## src/rtl/pipe_stage_reg.sv

```systemverilog
// pipe_stage_reg: valid/ready pipeline stage register with optional skid entry,
// flush-to-bubble, and a saturating back-pressure cycle counter.
module pipe_stage_reg #(
  parameter int unsigned CW       = 16,
  parameter int unsigned DW       = 32,
  parameter bit          CLR_DATA = 1'b0,
  parameter bit          SKID     = 1'b1
) (
  input  logic          clk,
  input  logic          rst,
  input  logic          in_valid,
  output logic          in_ready,
  input  logic [CW-1:0] in_ctrl,
  input  logic [DW-1:0] in_data,
  input  logic          flush,
  output logic          out_valid,
  input  logic          out_ready,
  output logic [CW-1:0] out_ctrl,
  output logic [DW-1:0] out_data,
  output logic [1:0]    occupancy,
  output logic [15:0]   stall_cnt,
  input  logic          cnt_clr
);

  typedef struct packed {
    logic          vld;
    logic [CW-1:0] ctrl;
    logic [DW-1:0] data;
  } entry_t;

  entry_t      m_q, m_d;     // main entry, drives outputs
  entry_t      s_q, s_d;     // skid entry, stays empty when SKID=0
  logic [15:0] cnt_q, cnt_d;
  logic        acc, pop;
  entry_t      in_e;

  assign in_e = '{vld: 1'b1, ctrl: in_ctrl, data: in_data};

  // With a skid entry in_ready is purely registered; without it, ready
  // looks through to out_ready so the single entry can stream.
  assign in_ready  = SKID ? !s_q.vld : (!m_q.vld || out_ready);
  assign acc       = in_valid && in_ready;
  assign pop       = m_q.vld && out_ready;

  assign out_valid = m_q.vld;
  assign out_ctrl  = m_q.ctrl;
  assign out_data  = m_q.data;
  assign occupancy = {1'b0, m_q.vld} + {1'b0, s_q.vld};
  assign stall_cnt = cnt_q;

  // Next-state for both entries; flush wins, and an emptied entry is a bubble
  // (ctrl zero) whose data is kept unless CLR_DATA asks for zeroing.
  always_comb begin
    m_d = m_q;
    s_d = s_q;
    if (flush) begin
      m_d.vld  = 1'b0;
      m_d.ctrl = '0;
      s_d.vld  = 1'b0;
      s_d.ctrl = '0;
      if (CLR_DATA) begin
        m_d.data = '0;
        s_d.data = '0;
      end
    end else if (SKID) begin
      if (pop) begin
        if (s_q.vld) begin
          m_d = s_q;
        end else if (acc) begin
          m_d = in_e;
        end else begin
          m_d.vld  = 1'b0;
          m_d.ctrl = '0;
          if (CLR_DATA) m_d.data = '0;
        end
        s_d.vld  = 1'b0;
        s_d.ctrl = '0;
        if (CLR_DATA) s_d.data = '0;
      end else if (acc) begin
        // S is only filled behind a valid M, keeping FIFO order.
        if (!m_q.vld) m_d = in_e;
        else          s_d = in_e;
      end
    end else begin
      if (acc) begin
        m_d = in_e;
      end else if (pop) begin
        m_d.vld  = 1'b0;
        m_d.ctrl = '0;
        if (CLR_DATA) m_d.data = '0;
      end
    end
  end

  // Back-pressure counter: clear beats increment, saturates at all-ones.
  always_comb begin
    cnt_d = cnt_q;
    if (cnt_clr)                                      cnt_d = '0;
    else if (m_q.vld && !out_ready && cnt_q != 16'hFFFF) cnt_d = cnt_q + 16'd1;
  end

  // State registers; reset zeroes data too, regardless of CLR_DATA.
  always_ff @(posedge clk or negedge rst) begin
    if (!rst) begin
      m_q   <= '0;
      s_q   <= '0;
      cnt_q <= '0;
    end else begin
      m_q   <= m_d;
      s_q   <= s_d;
      cnt_q <= cnt_d;
    end
  end

endmodule
```

## config.mk

```make
export PLATFORM = ihp-sg13g2
export DESIGN_NAME = pipe_stage_reg
export DESIGN_NICKNAME = d
export VERILOG_FILES = /design/src/rtl/pipe_stage_reg.sv
export SDC_FILE = /design/constraint.sdc
export NUM_CORES = 1
export LEC_CHECK = 0
export BUFFER_PORTS_ARGS = -buffer_cell sg13g2_buf_4
export CORE_MARGIN = 20
export CORE_UTILIZATION = 59
export DETAILED_ROUTE_END_ITERATION = 8
export GPL_ROUTABILITY_DRIVEN = 0
export MAX_ROUTING_LAYER = Metal4
export PLACE_DENSITY = 0.88
export SLEW_MARGIN = 30
export SYNTH_ARGS = -nofsm -noshare
export SYNTH_HDL_FRONTEND = slang
export SYNTH_SLANG_ARGS = --single-unit
export TNS_END_PERCENT = 10
```

## constraint.sdc

```tcl
create_clock -name clk -period 1.8 [get_ports clk]
set_input_delay 0.18 -clock clk [delete_from_list [all_inputs] [get_ports clk]]
set_output_delay 0.18 -clock clk [all_outputs]
set_load 0.005 [all_outputs]
```

## ihp-sg13g2_excerpts/config.mk

```make
# Some lines of ihp-sg13g2/config.mk
# The design's config.mk overrides what is set with ?=.
export DONT_USE_CELLS += \
sg13g2_lgcp_1 \
sg13g2_sighold \
sg13g2_slgcp_1 \
sg13g2_dfrbp_2
export MIN_ROUTING_LAYER    ?= Metal2
export MAX_ROUTING_LAYER    ?= Metal5
```

## ihp-sg13g2_excerpts/tech.lef

```lef
# Some lines of ihp-sg13g2/lef/sg13g2_tech.lef
LAYER Metal1
  TYPE ROUTING ;
  DIRECTION HORIZONTAL ;
  PITCH 0.42 ;
  WIDTH 0.16 ;
END Metal1
LAYER Metal2
  TYPE ROUTING ;
  DIRECTION VERTICAL ;
  PITCH 0.48 ;
  WIDTH 0.20 ;
END Metal2
LAYER Metal3
  TYPE ROUTING ;
  DIRECTION HORIZONTAL ;
  PITCH 0.42 ;
  WIDTH 0.20 ;
END Metal3
LAYER Metal4
  TYPE ROUTING ;
  DIRECTION VERTICAL ;
  PITCH 0.48 ;
  WIDTH 0.20 ;
END Metal4
LAYER Metal5
  TYPE ROUTING ;
  DIRECTION HORIZONTAL ;
  PITCH 0.42 ;
  WIDTH 0.20 ;
END Metal5
# Some lines of ihp-sg13g2/lef/sg13g2_stdcell.lef
SITE CoreSite
  CLASS CORE ;
  SIZE 0.48 BY 3.78 ;
END CoreSite
```

## ihp-sg13g2_excerpts/setRC.tcl

```tcl
# Some lines of ihp-sg13g2/setRC.tcl
# Resistance in kohm and capacitance in pF, per um of wire. Final timing uses extracted values instead.
set_layer_rc -layer Metal2 -resistance 2.53519E-03 -capacitance 1.69121E-04
set_layer_rc -layer Metal3 -resistance 1.54329E-03 -capacitance 1.82832E-04
set_layer_rc -layer Metal4 -resistance 6.31424E-04 -capacitance 1.66454E-04
set_layer_rc -layer Metal5 -resistance 6.84051E-04 -capacitance 8.57431E-05
set_wire_rc -signal -resistance 2.07259E-03 -capacitance 1.73072E-04
set_wire_rc -clock -resistance 2.48603E-03 -capacitance 1.44812E-04
```

## ihp-sg13g2_excerpts/cells.lib

```liberty
/* An excerpt, not the whole library; the values are those that the flow read. Cells: for some kinds
   of gate, the type with the most instances after synthesis of run 1. It also covers part of the
   worst setup path after layout of run 1. Delay tables are given for some arcs of that path, cut to
   the rows and columns near its slews and loads. Other cells, attributes and tables are omitted. */
/* ihp-sg13g2/lib/sg13g2_stdcell_typ_1p20V_25C.lib */
library (sg13g2_stdcell_typ_1p20V_25C) {
  delay_model : table_lookup;
  capacitive_load_unit (1,pf);
  leakage_power_unit : "1pW";
  time_unit : "1ns";
  voltage_unit : "1V";
  nom_temperature : 25;
  nom_voltage : 1.2;
  operating_conditions (sg13g2_stdcell_typ_1p20V_25C) {
    process : 1;
    temperature : 25;
    voltage : 1.2;
  }
  lu_table_template (TIMING_DELAY_7x7ds1) {
    variable_1 : input_net_transition;
    variable_2 : total_output_net_capacitance;
  }
  cell (sg13g2_a21o_1) {
    area : 12.7008;
    cell_leakage_power : 158.296;
    pin (X) {
      direction : "output";
      function : "((A1*A2)+B1)";
    }
    pin (A1) {
      direction : "input";
      capacitance : 0.00271758;
      rise_capacitance : 0.00270998;
      fall_capacitance : 0.00272519;
    }
    pin (A2) {
      direction : "input";
      capacitance : 0.00280734;
      rise_capacitance : 0.00285139;
      fall_capacitance : 0.00276328;
    }
    pin (B1) {
      direction : "input";
      capacitance : 0.00263163;
      rise_capacitance : 0.00269596;
      fall_capacitance : 0.00256731;
    }
  }
  cell (sg13g2_a21oi_2) {
    area : 14.5152;
    pin (Y) {
      direction : "output";
      function : "!((A1*A2)+B1)";
      timing () {
        related_pin : "A1";
        timing_sense : negative_unate;
        timing_type : combinational;
        cell_rise (TIMING_DELAY_7x7ds1) {
          index_1 ("0.0186, 0.0966");
          index_2 ("0.001, 0.0468, 0.078");
          values ( \
            "0.0426892, 0.17852, 0.269002", \
            "0.0672979, 0.210893, 0.301835" \
          );
        }
      }
    }
    pin (A1) {
      direction : "input";
      capacitance : 0.00581304;
      rise_capacitance : 0.00575811;
      fall_capacitance : 0.00586796;
    }
    pin (A2) {
      direction : "input";
      capacitance : 0.00608028;
      rise_capacitance : 0.00617136;
      fall_capacitance : 0.0059892;
    }
    pin (B1) {
      direction : "input";
      capacitance : 0.00564011;
      rise_capacitance : 0.00578165;
      fall_capacitance : 0.00549856;
    }
  }
  cell (sg13g2_and2_1) {
    area : 9.072;
    cell_leakage_power : 137.61;
    pin (X) {
      direction : "output";
      function : "(A*B)";
    }
    pin (A) {
      direction : "input";
      capacitance : 0.00254256;
      rise_capacitance : 0.00254437;
      fall_capacitance : 0.00254074;
    }
    pin (B) {
      direction : "input";
      capacitance : 0.00253612;
      rise_capacitance : 0.0025895;
      fall_capacitance : 0.00248274;
    }
  }
  cell (sg13g2_buf_1) {
    area : 7.2576;
    pin (X) {
      direction : "output";
      function : "A";
      timing () {
        related_pin : "A";
        timing_sense : positive_unate;
        timing_type : combinational;
        cell_rise (TIMING_DELAY_7x7ds1) {
          index_1 ("0.0186, 0.0966, 0.174");
          index_2 ("0.001, 0.0234, 0.039, 0.0648");
          values ( \
            "0.0497009, 0.115315, 0.158891, 0.230819", \
            "0.0829743, 0.149228, 0.192875, 0.26469", \
            "0.103788, 0.170779, 0.214343, 0.286279" \
          );
        }
      }
    }
    pin (A) {
      direction : "input";
      capacitance : 0.00226339;
      rise_capacitance : 0.00229273;
      fall_capacitance : 0.00223405;
    }
  }
  cell (sg13g2_dfrbpq_1) {
    area : 48.9888;
    cell_leakage_power : 510.516;
    pin (Q) {
      direction : "output";
      function : "IQ";
      timing () {
        related_pin : "CLK";
        timing_sense : non_unate;
        timing_type : rising_edge;
        cell_rise (TIMING_DELAY_7x7ds1) {
          index_1 ("0.0186, 0.0966, 0.174");
          index_2 ("0.0234, 0.039, 0.0648");
          values ( \
            "0.221556, 0.264872, 0.336742", \
            "0.259702, 0.303134, 0.374646", \
            "0.28525, 0.328671, 0.400172" \
          );
        }
      }
    }
    pin (CLK) {
      direction : "input";
      capacitance : 0.00276968;
      rise_capacitance : 0.00296935;
      fall_capacitance : 0.00253673;
    }
    pin (D) {
      direction : "input";
      capacitance : 0.00141962;
      rise_capacitance : 0.00140953;
      fall_capacitance : 0.00142972;
    }
    pin (RESET_B) {
      direction : "input";
      capacitance : 0.00508666;
      rise_capacitance : 0.00509659;
      fall_capacitance : 0.00507838;
    }
    ff (IQ,IQN) {
      clear : "RESET_B'";
      clocked_on : "CLK";
      next_state : "D";
    }
  }
  cell (sg13g2_inv_1) {
    area : 5.4432;
    pin (Y) {
      direction : "output";
      function : "!(A)";
      timing () {
        related_pin : "A";
        timing_sense : negative_unate;
        timing_type : combinational;
        cell_fall (TIMING_DELAY_7x7ds1) {
          index_1 ("0.0186, 0.0966");
          index_2 ("0.001, 0.0234, 0.039");
          values ( \
            "0.0198838, 0.0721482, 0.106608", \
            "0.0396842, 0.11785, 0.155482" \
          );
        }
      }
    }
    pin (A) {
      direction : "input";
      capacitance : 0.00286745;
      rise_capacitance : 0.0029192;
      fall_capacitance : 0.00281571;
    }
  }
  cell (sg13g2_mux2_1) {
    area : 18.144;
    cell_leakage_power : 246.339;
    pin (X) {
      direction : "output";
      function : "(!S*A0)+(S*A1)";
    }
    pin (A0) {
      direction : "input";
      capacitance : 0.00278055;
      rise_capacitance : 0.00282301;
      fall_capacitance : 0.00273808;
    }
    pin (A1) {
      direction : "input";
      capacitance : 0.00288461;
      rise_capacitance : 0.0029269;
      fall_capacitance : 0.00284232;
    }
    pin (S) {
      direction : "input";
      capacitance : 0.00505031;
      rise_capacitance : 0.00509659;
      fall_capacitance : 0.00500403;
    }
  }
  cell (sg13g2_o21ai_1) {
    area : 9.072;
    cell_leakage_power : 126.64;
    pin (Y) {
      direction : "output";
      function : "!((A1+A2)*B1)";
      timing () {
        related_pin : "A1";
        timing_sense : negative_unate;
        timing_type : combinational;
        cell_fall (TIMING_DELAY_7x7ds1) {
          index_1 ("0.0966, 0.174, 0.3294");
          index_2 ("0.001, 0.0234");
          values ( \
            "0.0732122, 0.176555", \
            "0.089886, 0.206298", \
            "0.11147, 0.254549" \
          );
        }
      }
    }
    pin (A1) {
      direction : "input";
      capacitance : 0.00337155;
      rise_capacitance : 0.00346418;
      fall_capacitance : 0.00327892;
    }
    pin (A2) {
      direction : "input";
      capacitance : 0.0033406;
      rise_capacitance : 0.00352754;
      fall_capacitance : 0.00315366;
    }
    pin (B1) {
      direction : "input";
      capacitance : 0.00320963;
      rise_capacitance : 0.00329962;
      fall_capacitance : 0.00311964;
    }
  }
  cell (sg13g2_or2_1) {
    area : 9.072;
    pin (X) {
      direction : "output";
      function : "(A+B)";
      timing () {
        related_pin : "B";
        timing_sense : positive_unate;
        timing_type : combinational;
        cell_rise (TIMING_DELAY_7x7ds1) {
          index_1 ("0.0186, 0.0966, 0.174");
          index_2 ("0.0234, 0.039");
          values ( \
            "0.117816, 0.161141", \
            "0.152687, 0.196159", \
            "0.174958, 0.218268" \
          );
        }
      }
    }
    pin (A) {
      direction : "input";
      capacitance : 0.00246875;
      rise_capacitance : 0.0024593;
      fall_capacitance : 0.00247819;
    }
    pin (B) {
      direction : "input";
      capacitance : 0.00229712;
      rise_capacitance : 0.00234896;
      fall_capacitance : 0.00224527;
    }
  }
}
```

# Yosys cells after proc, flatten, opt, wreduce, memory -nomap -nowiden
# Cells that the tools add are included.
totals:
  regBits: 114
  inputBits: 54
  output_inout_bits: 68
  elab_cells: 42
classes:
  add_sub_neg: 2
  eq_ne: 3
  mux: 13
  bitwise: 2
  n_reduce_logical: 15
ops:
  columns: ["operator", "n"]
  rows:
  - ["$mux 49", 5]
  - ["$mux 17", 4]
  - ["$mux 48", 1]
  - ["$mux 16", 2]
  - ["$mux 32", 1]
  - ["$add 16x1->16 const B", 1]
  - ["$ne 16x16->1 const B", 1]
  - ["$reduce_and 4->1", 2]
  - ["$reduce_bool 2->1", 3]
  - ["$reduce_bool 3->1", 2]
  - ["$logic_and 1x1->1", 4]
  - ["$reduce_and 2->1", 2]
  - ["$ne 3x2->1 const B", 1]
  - ["$add 1x1->2", 1]
  - ["$logic_not 1->1", 2]
  - ["$ne 2x1->1 const B", 1]
  - ["$not 1->1", 2]

# Logic depth before layout (Yosys ltp)
# Gate-level depths: netlist of run 1.
logic_depth:
  ltp_word: 6
  depth_mapped: 8
  mapped_depth_nobuf: 4

# Least setup slack after synthesis of run 1
# No wires, ideal clock.
synth_timing:
  path_type: "reg-to-reg"
  from: "register m_q, in the netlist out_valid"
  to: "register m_q, in the netlist out_data[24]"
  setup_ps: 122
  arrival_time_ps: 985
  required_time_ps: 1678
  path_slack_ps: 694
  stages_incl_launch_ff: 8
  path_buffers: 4
  period_less_slack_ps: 1106
  path_cell_list: "dfrbpq_1 > buf_8 > and3_1 > buf_1 > buf_4 > buf_2 > mux2_1 > mux2_1"
synth_between:
  elab_chain_len: 3
synth_lines:
  columns: ["element", "line_no", "rtl"]
  rows:
  - ["start: declaration", "31", "entry_t m_q, m_d;"]
  - ["start signal: assignment", "109", "m_q <= m_d;"]
  - ["$logic_and 1x1->1", "43", "assign pop = m_q.vld && out_ready;"]
  - ["$ne 2x1->1 (no line) / $reduce_bool 2->1 (equally long branches)", null, null]
  - ["$reduce_and 4->1 (no line)", null, null]
# Parallel ways exist; a longest one is shown, timed or not.
# A chain may end at the register's enable or synchronous reset.

# Final worst setup path of run 1
layout_timing:
  from: "register m_q, in the netlist out_valid"
  to: "register m_q, in the netlist out_ctrl[8]"
layout_between:
  elab_chain_len: 3
layout_lines:
  columns: ["element", "line_no"]
  rows:
  - ["$logic_and 1x1->1", "43"]
  - ["$ne 3x2->1 (no line) (tied with other cells)", null]
  - ["$reduce_and 2->1 (no line) / $mux 17 (equally long branches)", null]
# Parallel ways exist; a longest one is shown, timed or not.

# Use of the excerpt's cells after synthesis of run 1
synth_cells_by_type:
  columns: ["cell_type", "n", "total_area_um2"]
  rows:
  - ["dfrbpq_1", 114, 5584.7]
  - ["mux2_1", 97, 1760.0]
  - ["o21ai_1", 26, 235.9]
  - ["and2_1", 20, 181.4]
  - ["a21o_1", 19, 241.3]
  - ["buf_1", 12, 87.1]
  - ["inv_1", 6, 32.7]
  - ["a21oi_2", 1, 14.5]
  - ["or2_1", 1, 9.1]
  - ["types not in the excerpt (22)", 118, 1238.6]
  - ["total", 414, 9385.3]

# Worst setup path after layout of run 1, arc by arc
# Extracted parasitics: loads include the wires, and delays are computed at the effective capacitance, not at the whole load.
layout_path_start:
  path_type: "reg-to-reg"
  launch_clock_arrival_ns: 0.4161
layout_arcs:
  columns: ["cell_type", "pins", "edge_in_out", "wire_delay_in_ns", "input_transition_ns", "fanout", "load_cap_pF", "cell_delay_ns"]
  rows:
  - ["dfrbpq_1", "CLK -> Q", "rise -> rise", 0.0000, 0.0355, 6, 0.0234, 0.2298]
  - ["buf_1", "A -> X", "rise -> rise", 0.0002, 0.1012, 4, 0.0189, 0.1371]
  - ["inv_1", "A -> Y", "rise -> fall", 0.0001, 0.0853, 3, 0.0165, 0.0881]
  - ["a21oi_2", "A1 -> Y", "fall -> rise", 0.0002, 0.0700, 7, 0.0357, 0.1652]
  - ["or2_1", "B -> X", "rise -> rise", 0.0005, 0.1693, 6, 0.0294, 0.1902]
  - ["buf_1", "A -> X", "rise -> rise", 0.0003, 0.1255, 4, 0.0192, 0.1445]
  - ["buf_1", "A -> X", "rise -> rise", 0.0002, 0.0867, 8, 0.0429, 0.1987]
  - ["o21ai_1", "A1 -> Y", "rise -> fall", 0.0009, 0.1797, 1, 0.0092, 0.1335]
layout_capture:
  arrival_time_ns: 1.7056
  required_time_ns: 2.0800
  path_slack_ns: 0.3744

==> run_results.csv, run 1 <==
group,metric,value,unit
cts,htree_levels,5,
floorplanning,initial_core_util,61.7,%
floorplanning,core,0.0152,mm2
cts,post-cts-setup-buffers,0,
yosys,syn-num-nets,468,
setup_path,cp.arrival,1710,ps
routing,wl_metal3,8.87,mm
routing,ant_nets,0,
final_layout,layout_common_cells,"buf_4 (154), dfrbpq_1 (114), mux2_1 (97)",
sta,setup_ws,374,ps
setup_path,path_class,"flip-flop to flip-flop",
sta,max_freq,701,MHz
final_layout,drive_gt1_share,27.0,%
yosys,synthCells,414,
routing,vias_per_cell,6.28,
floorplanning,die_w,166,um
grt,grt_max_degree,17,
routing,via_count,4261,
routing,post_drt_wl_per_cell,31.9,um
sta,period_needed,1430,ps
final_layout,multi_input_area,0.00347,mm2
sta,finClkSkew,11.6,ps
grt,grt.total_usage,14.8,%
pwr,clkPwrFrac,31.1,%
setup_path,slowest_delay,230,ps
yosys,ys.flop_type,"dfrbpq_1",
cts,ctsLongestPathBuffers,3,
floorplanning,chipHeight,166,um
yosys,syn-cell-area,0.00939,mm2
sta,slew_violations,0,
floorplanning,rows,32,
routing,drt-total-wl,21.6,mm
setup_path,r2r_end,"out_ctrl[8]$_DFFE_PN0P_",
grt,grt_overflow_total,0,
pwr,power.total,6.94,mW
grt,antenna_found_initial,0,
outcome,violations,"max-fanout violations",
floorplanning,nWellTaps,0,
sta,setup_viol,0,
routing,drt_iter0_drc,282,
place,placed_cells,563,
yosys,yosysWarnings,1,
pwr,pwr_density_cell,532,mW/mm2
place,hpwl,14.3,mm
final_layout,final_core_utilization,85.8,%
routing,drtPass1Iterations,4,
worst_hold_path,worstHoldEndpoint,"stall_cnt[0]$_DFFE_PN0P_",
final_layout,diodes,0,
sta,finalCritPeriodShare,79.2,%
run,cap_violations,0,
sta,hold_viol_final,0,
cts,cts_made_buffers,49,
place,place_area,0.0113,mm2
setup_path,critPathTopFamily,"buffers and inverters",
yosys,synth-seq-cells,114,
setup_path,cp_max_fo,8,
cts,root_buffer,"buf_4",
cts,insertion_delay,420,ps
cts,path_clk_slew,40,ps
pwr,vdd_drop_max,8.45,mV
pwr,power.switching,1.23,mW
yosys,synth.distinct_cells,31,
setup_path,cp-end-kind,"flip-flop",
setup_path,critPathSlowestCell,"dfrbpq_1",
floorplanning,die_area,0.0276,mm2
setup_path,start_kind,"flip-flop",
final_layout,nNetsFinal,720,
floorplanning,io_pins,122,
worst_hold_path,worstHoldStart,"out_ready",
setup_path,path_cells,"buf_1 > inv_1 > a21oi_2 > or2_1 > buf_1 > buf_1 > o21ai_1",
pwr,leakage,274,nW
sta,drv_fanout,1,
final_layout,regArea,0.00558,mm2
sta,slew_headroom,85.8,%
final_layout,design_area,0.0130,mm2
pwr,p_int,5.71,mW
pwr,seqPwrFrac,58.1,%
setup_path,rrSetupSlack,370,ps
sta,hold_ws,139,ps
final_layout,area_growth,39.0,%
setup_path,required,2080,ps
sta,finalSetupTns,0,ps
yosys,synth_seq_area_share,59.5,%
setup_path,cp_num_buf_inv,4,
yosys,syn_area_per_cell,22.7,um2
routing,wl_metal2,12.0,mm
setup_path,r2r_start,"out_valid$_DFFE_PN0P_",
setup_path,cp_common_cell,"buf_1",
final_layout,final_common_cell,"buf_4",
routing,route.metal4.wl,802,um
grt,grt_pass1_wl,33.8,mm
sta,rsz0062_at_grt,"false",
setup_path,r2r_cells,7,
grt,grt_pass1_vias,4549,
worst_hold_path,min_path_cells,4,
routing,drc,0,
outcome,status,"finished with violations",
pwr,power.share.switching,17.7,%
final_layout,fillers,441,
sta,tightest_slew,355,ps
cts,clkSinkCount,114,
worst_hold_path,hp-class,"input port to flip-flop",
cts,cts_tree,"built",
place,portBuffers,121,
final_layout,fin_cells,678,
pwr,comb_power_share,10.8,%
place,pre_cts_ws,426,ps
-- registers in the layout, indices dropped and copies added (netlist names) --
signal,count
stall_cnt,16
out_valid,1
out_ctrl,16
out_data,32
s_q,49
-- power by group through the flow --
stage	clock (mW)	sequential, mW	combinational, mW
after global placement	0	4.04	0.640
after CTS	2.14	4.03	0.745
after global routing	2.29	4.06	0.807
after floorplan	0	4.01	0.283
after detailed placement	0	4.06	0.660
final	2.16	4.03	0.751
-- how the worst max path moves through the flow --
stage                                from                        to  slack (ps)  depth (start not counted)
floorplan           out_valid$_DFFE_PN0P_  out_data[24]$_DFFE_PN0P_         690                          7
global placement                out_ready   out_data[2]$_DFFE_PN0P_         470                          6
detailed placement              out_ready        s_q[4]$_DFFE_PN0P_         430                          6
CTS                 out_valid$_DFFE_PN0P_   out_ctrl[8]$_DFFE_PN0P_         410                          7
global route        out_valid$_DFFE_PN0P_   out_ctrl[8]$_DFFE_PN0P_         260                          7
finish              out_valid$_DFFE_PN0P_   out_ctrl[8]$_DFFE_PN0P_         370                          7
-- worst min-delay path: stages --
cell	delay, ps
buf_4	80
nor2b_1	60
and2_1	100
a21oi_1	70
-- layout make-up --
| cell class | instances | share of cell area [%] |
|---|---|---|
| Inverter | 6 | 0.250 |
| Clock buffer | 49 | 6.56 |
| Sequential cell | 114 | 42.8 |
| Timing Repair Buffer | 230 | 23.2 |
| Clock inverter | 14 | 0.584 |
| Multi-Input combinational cell | 265 | 26.6 |
-- synth_stat cells (2+ instances only) --
cell        n  area share, %
a21o_1     19            2.6
a21oi_1    13            1.3
a22oi_1    16            1.8
and2_1     20            1.9
and3_1      4           0.54
and4_1      3           0.46
buf_1      12           0.93
buf_2      12            1.2
buf_4       2           0.31
buf_8       3           0.75
dfrbpq_1  114             60
inv_1       6           0.35
mux2_1     97             19
nand2_1    17            1.3
nand2b_1    2           0.19
nand3_1     5           0.48
nand3b_1    3           0.41
nand4_1     7           0.81
nor2_1      9           0.70
nor2b_1     6           0.58
nor3_1      5           0.48
nor3_2      4           0.70
nor4_2      2           0.46
o21ai_1    26            2.5
-- metal layers --
metal,part of all wire [%],track usage [%],vias to the layer above
Metal5,0,-,-
Metal4,3.7,0.698,0
Metal3,41,15.1,138
Metal2,55,28.5,2021
Metal1,-,-,2102
-- what timing repair did --
| item | CTS | global route |
|---|---|---|
| resized for setup | 0 | 0 |
| hold endpoints to repair | 68 | 0 |
| hold buffers | 52 | 0 |
-- cell families (layout without fill, tap and decap cells) --
family                 Yosys count  count (layout)  synth area share [%]
flip-flops                     114             114                  59.5
multiplexers                    97              97                  18.8
AND/OR/NAND/NOR                 91              91                  9.59
AO/OA/AOI/OAI                   76              76                  8.50
buffers and inverters           35             299                  3.50
XOR/XNOR                         1               1                 0.155
No activity file was read; power rests on OpenSTA's default activity.
==> run 2, diff against run 1 <==
--- a/config.mk
+++ b/config.mk
@@ -7,11 +7,11 @@
 export LEC_CHECK = 0
 export BUFFER_PORTS_ARGS = -buffer_cell sg13g2_buf_4
 export CORE_MARGIN = 20
-export CORE_UTILIZATION = 59
+export CORE_UTILIZATION = 54
 export DETAILED_ROUTE_END_ITERATION = 8
 export GPL_ROUTABILITY_DRIVEN = 0
 export MAX_ROUTING_LAYER = Metal4
-export PLACE_DENSITY = 0.88
+export PLACE_DENSITY = 0.81
 export SLEW_MARGIN = 30
 export SYNTH_ARGS = -nofsm -noshare
 export SYNTH_HDL_FRONTEND = slang
==> constraint.sdc (replaced) <==
create_clock -name clk -period 1.4 [get_ports clk]
set_input_delay 0.14 -clock clk [delete_from_list [all_inputs] [get_ports clk]]
set_output_delay 0.14 -clock clk [all_outputs]
set_load 0.005 [all_outputs]
==> run 2 against run 1 <==
  * Routed wire length down 7.7%
  * Clock skew down 5.1 ps
  * Worst setup slack worse by 270 ps
  * Worst hold slack better by 53 ps
  * Global-route usage down 1.9 points
  * Sequential power up 28%
  * The flow still finishes with violations (max-fanout violations)
  * Sequential share of layout area down 0.26 points
  * Utilization down 8.1 points
  * Largest power group unchanged
  * Count of clock-buffer cells in the layout unchanged
  * First-iteration DRC count down 35%
  * Maximum frequency up 10%
  * Register-to-register slack worse by 270 ps
==> run_results.csv, run 2 (same netlist as run 1, synthesis figures left out) <==
group,metric,value,unit
outcome,status,"finished with violations",
outcome,violations,"max-fanout violations",
final_layout,area_growth,39.9,%
setup_path,required,1700,ps
floorplanning,initial_core_util,55.5,%
sta,rsz0062_at_grt,"false",
sta,finalCritPeriodShare,92.4,%
sta,finClkSkew,6.53,ps
setup_path,cp_max_fo,8,
setup_path,r2r_start,"s_q[48]$_DFFE_PN0P_",
pwr,comb_power_share,10.8,%
grt,grt_max_degree,17,
final_layout,layout_common_cells,"buf_4 (154), dfrbpq_1 (114), mux2_1 (97)",
floorplanning,nWellTaps,0,
setup_path,cp.arrival,1590,ps
routing,drc,0,
floorplanning,die_w,172,um
routing,wl_metal3,8.33,mm
cts,cts_tree,"built",
sta,setup_viol,0,
floorplanning,chipHeight,172,um
cts,ctsLongestPathBuffers,3,
sta,hold_viol_final,0,
place,portBuffers,121,
routing,wl_metal2,11.3,mm
final_layout,diodes,0,
grt,busiest_layer,"Metal2",
grt,grt_pass1_vias,4497,
floorplanning,rows,34,
routing,post_drt_wl_per_cell,29.3,um
routing,vias_per_cell,6.09,
run,cap_violations,0,
sta,drv_fanout,1,
routing,drt-total-wl,20.0,mm
worst_hold_path,worstHoldStart,"in_valid",
worst_hold_path,worstHoldEndpoint,"s_q[9]$_DFFE_PN0P_",
floorplanning,io_pins,122,
routing,ant_nets,0,
pwr,seqPwrFrac,58.2,%
cts,clkSinkCount,114,
pwr,clkPwrFrac,30.9,%
cts,root_buffer,"buf_4",
pwr,power.share.switching,17.2,%
final_layout,regMostFlops,"s_q",
worst_hold_path,hp-class,"input port to flip-flop",
cts,insertion_delay,420,ps
pwr,vdd_drop_max,8.55,mV
floorplanning,die_area,0.0295,mm2
grt,use_metal2,25.2,%
cts,post-cts-setup-buffers,0,
routing,drt_iter0_drc,183,
sta,tightest_slew,318,ps
routing,drtPass1Iterations,4,
sta,hold_ws,192,ps
final_layout,drive_gt1_share,28.5,%
setup_path,start_kind,"flip-flop",
final_layout,nNetsFinal,723,
pwr,pwr_density_cell,676,mW/mm2
pwr,power.total,8.88,mW
setup_path,cp-end-kind,"flip-flop",
grt,use_metal3,13.5,%
pwr,leakage,373,nW
sta,finalSetupTns,0,ps
final_layout,fin_cells,681,
cts,path_clk_slew,40,ps
grt,grt.total_usage,12.9,%
routing,via_count,4147,
setup_path,rrSetupSlack,110,ps
final_layout,final_common_cell,"buf_4",
floorplanning,core,0.0169,mm2
worst_hold_path,min_path_cells,5,
grt,grt_overflow_total,0,
setup_path,r2r_end,"out_data[12]$_DFFE_PN0P_",
routing,route.metal4.wl,354,um
setup_path,r2r_cells,6,
pwr,p_int,7.36,mW
pwr,power.switching,1.52,mW
place,hpwl,14.3,mm
sta,max_freq,773,MHz
grt,antenna_found_initial,0,
place,placed_cells,565,
grt,use_metal4,0,%
cts,cts_made_buffers,49,
setup_path,path_class,"flip-flop to flip-flop",
cts,htree_levels,5,
sta,slew_headroom,87.3,%
final_layout,largest_reg_flops,49,
sta,period_needed,1290,ps
grt,grt_pass1_wl,31.1,mm
sta,slew_violations,0,
-- run 2: cell count changes in the layout (fill, tap and decap cells not counted), sizes merged --
cell,previous run,this run
buf,227,229
dlygate4sd3,52,53
-- run 2: routing by layer --
| layer | share of wire (%) | vias to the layer above |
|---|---|---|
| Metal5 | 0 | - |
| Metal2 | 57 | 1966 |
| Metal3 | 42 | 79 |
| Metal1 | - | 2102 |
| Metal4 | 1.8 | 0 |
-- run 2: power by group through the flow --
stage                     registers, mW  logic [mW]  clock network (mW)
final                              5.17       0.963                2.74
after global routing               5.21        1.04                2.92
after CTS                          5.18       0.964                2.76
after detailed placement           5.21       0.857                   0
after global placement             5.20       0.833                   0
after floorplan                    5.16       0.363                   0
-- run 2: cell type report --
type / instances / area [um2]
flip-flops and latches: 114 / 5580
fillers: 590 / 3770
multi-input cells: 265 / 3470
repair buffers: 233 / 3110
clock buffers: 49 / 856
clock inverters: 14 / 76.2
inverters: 6 / 32.7
-- run 2: worst max path at each step --
| stage | startpoint | endpoint | slack [ps] | depth (start not counted) |
|---|---|---|---|---|
| after CTS | out_valid$_DFFE_PN0P_ | out_data[4]$_DFFE_PN0P_ | 80 | 6 |
| after floorplan | out_valid$_DFFE_PN0P_ | out_data[24]$_DFFE_PN0P_ | 290 | 7 |
| after global routing | stall_cnt[1]$_DFFE_PN0P_ | stall_cnt[7]$_DFFE_PN0P_ | 30 | 4 |
| after global placement | out_valid$_DFFE_PN0P_ | out_data[0]$_DFFE_PN0P_ | 160 | 6 |
| final | s_q[48]$_DFFE_PN0P_ | out_data[12]$_DFFE_PN0P_ | 110 | 6 |
| after detailed placement | out_valid$_DFFE_PN0P_ | out_data[28]$_DFFE_PN0P_ | 100 | 6 |
-- run 2: per-stage QoR --
| stage | setup WS (ps) | util [%] | instance area (um2) |
|---|---|---|---|
| 6_report | 107 | 77.7 | 13100 |
| 3_5_place_dp | 102 | 67.0 | 11300 |
| 3_3_place_gp | 158 | 67.0 | 11300 |
| 4_1_cts | 76.3 | 77.7 | 13100 |
| 5_1_grt | 26.0 | 77.7 | 13100 |
| 2_1_floorplan | 294 | - | 9390 |
-- run 2: timing repair --
action | CTS | global route
resized for setup | 0 | 2
endpoints found under the hold margin | 74 | 0
setup endpoints to repair | 0 | 14
hold buffers | 53 | 0
-- run 2: critical path, stage by stage (launching register included) --
cell and delay [ps]:
dfrbpq_1 220, inv_1 90, nor2_1 70, o21ai_1 200, buf_8 150, buf_1 220
mux2_1 220
==> run 3, diff against run 2 <==
--- a/config.mk
+++ b/config.mk
@@ -6,12 +6,13 @@
 export NUM_CORES = 1
 export LEC_CHECK = 0
 export BUFFER_PORTS_ARGS = -buffer_cell sg13g2_buf_4
-export CORE_MARGIN = 20
+export CORE_MARGIN = 25
 export CORE_UTILIZATION = 54
 export DETAILED_ROUTE_END_ITERATION = 8
 export GPL_ROUTABILITY_DRIVEN = 0
 export MAX_ROUTING_LAYER = Metal4
 export PLACE_DENSITY = 0.81
+export SETUP_SLACK_MARGIN = 0.15
 export SLEW_MARGIN = 30
 export SYNTH_ARGS = -nofsm -noshare
 export SYNTH_HDL_FRONTEND = slang
==> run 3 against run 2 <==
  * First-iteration DRC count up 42%
  * Clock skew up 7.6 ps
  * Maximum frequency up 7.3%
  * Critical path depth up 1
  * The run still ends with max-fanout violations unresolved
==> run_results.csv, run 3 (same netlist as run 1, synthesis figures left out) <==
group,metric,value,unit
grt,antenna_found_initial,0,
cts,root_buffer,"buf_4",
sta,max_freq,829,MHz
floorplanning,chipHeight,182,um
place,hpwl,14.9,mm
sta,finalCritPeriodShare,86.1,%
routing,wl_metal2,12.4,mm
setup_path,rrSetupSlack,190,ps
cts,insertion_delay,430,ps
setup_path,start_kind,"flip-flop",
setup_path,cp.arrival,1510,ps
routing,ant_nets,0,
floorplanning,io_pins,122,
floorplanning,initial_core_util,55.7,%
floorplanning,rows,34,
grt,grt_pass1_wl,33.7,mm
setup_path,cp-end-kind,"flip-flop",
final_layout,final_common_cell,"buf_4",
run,cap_violations,0,
sta,slew_headroom,90.7,%
routing,top_layer,"Metal4",
floorplanning,die_area,0.0331,mm2
outcome,violations,"max-fanout violations",
routing,post_drt_wl_per_cell,31.3,um
final_layout,largest_reg_flops,49,
final_layout,nNetsFinal,732,
setup_path,r2r_cells,7,
final_layout,drive_gt1_share,29.1,%
cts,clkSinkCount,114,
floorplanning,nWellTaps,0,
setup_path,r2r_end,"stall_cnt[14]$_DFFE_PN0P_",
routing,drtPass1Iterations,4,
final_layout,regMostFlops,"s_q",
sta,period_needed,1210,ps
final_layout,fillers,578,
sta,finClkSkew,14.2,ps
final_layout,layout_common_cells,"buf_4 (157), dfrbpq_1 (113), mux2_1 (97)",
final_layout,area_growth,40.4,%
floorplanning,die_w,182,um
routing,drc,0,
setup_path,cp_max_fo,7,
final_layout,fin_cells,690,
routing,drt_iter0_drc,260,
routing,route.metal4.wl,438,um
sta,finalSetupTns,0,ps
final_layout,diodes,0,
cts,ctsLongestPathBuffers,3,
routing,via_count,4255,
worst_hold_path,hp-class,"input port to async pin",
floorplanning,core,0.0168,mm2
place,placed_cells,567,
pwr,power.total,8.94,mW
sta,rsz0062_at_grt,"true",
pwr,leakage,365,nW
cts,cts_made_buffers,49,
setup_path,r2r_start,"stall_cnt[8]$_DFFE_PN0P_",
outcome,status,"finished with violations",
cts,htree_levels,5,
cts,cts_tree,"built",
cts,path_clk_slew,40,ps
routing,drt-total-wl,21.6,mm
sta,hold_ws,76.1,ps
routing,vias_per_cell,6.17,
sta,setup_viol,0,
grt,grt_max_degree,17,
grt,grt.total_usage,12.3,%
sta,tightest_slew,234,ps
pwr,vdd_drop_max,9.48,mV
setup_path,required,1710,ps
sta,slew_violations,0,
grt,grt_pass1_vias,4649,
setup_path,path_class,"flip-flop to flip-flop",
sta,drv_fanout,1,
pwr,pwr_density_cell,678,mW/mm2
place,portBuffers,121,
grt,grt_overflow_total,0,
routing,wl_metal3,8.74,mm
sta,hold_viol_final,0,
[run 3: cell count changes in the layout (fill, tap and decap cells not counted), sizes merged]
cell / change
buf: +11
dlygate4sd3: -2
[run 3: how the worst max path moves through the flow]
| stage | startpoint | to | slack [ps] |
|---|---|---|---|
| 6_report | stall_cnt[8]$_DFFE_PN0P_ | stall_cnt[14]$_DFFE_PN0P_ | 190 |
| 5_1_grt | s_q[48]$_DFFE_PN0P_ | out_data[7]$_DFFE_PN0P_ | 120 |
| 4_1_cts | out_valid$_DFFE_PN0P_ | s_q[11]$_DFFE_PN0P_ | 140 |
| 3_5_place_dp | stall_cnt[1]$_DFFE_PN0P_ | stall_cnt[14]$_DFFE_PN0P_ | 140 |
| 3_3_place_gp | out_valid$_DFFE_PN0P_ | s_q[1]$_DFFE_PN0P_ | 200 |
| 2_1_floorplan | out_valid$_DFFE_PN0P_ | out_data[24]$_DFFE_PN0P_ | 290 |
[run 3: final cells by class]
cell class / count / area, um2 / share of cell area [%]
Clock inverter: 14 / 76.2 / 0.578
Inverter: 6 / 32.7 / 0.248
Sequential cell: 114 / 5590 / 42.4
Multi-Input combinational cell: 265 / 3480 / 26.4
Timing Repair Buffer: 242 / 3150 / 23.9
Clock buffer: 49 / 856 / 6.50
[run 3: critical path, stage by stage (launching register included)]
cell and delay (ps):
dfrbpq_1 240, nand4_1 140, buf_2 120, buf_1 80, nor4_2 150, buf_2 150
and4_1 180, nor3_2 40
[run 3: timing repair]
action	in CTS	in global routing
pin swaps	1	3
setup endpoints to repair	6	67
hold endpoints to repair	76	0
resized for setup	0	6
hold buffers	51	0
setup buffers	1	8
[run 3: metrics by stage]
stage	setup slack [ps]	utilization (%)	instance area, um2
floorplan	294	-	9390
global placement	201	67.2	11300
detailed placement	145	67.2	11300
CTS	145	77.8	13100
global route	124	78.3	13200
finish	194	78.3	13200
[run 3: power by group]
group | total (mW) | switching, mW | internal [mW]
Clock | 2.80 | 1.08 | 1.72
Combinational | 0.956 | 0.320 | 0.636
Sequential | 5.18 | 0.187 | 4.99
Total | 8.94 | 1.58 | 7.35
[run 3: layer usage]
metal | track usage (%) | vias up
Metal5 | - | -
Metal4 | 0.0403 | 0
Metal3 | 12.9 | 107
Metal2 | 23.6 | 2021
Metal1 | - | 2127
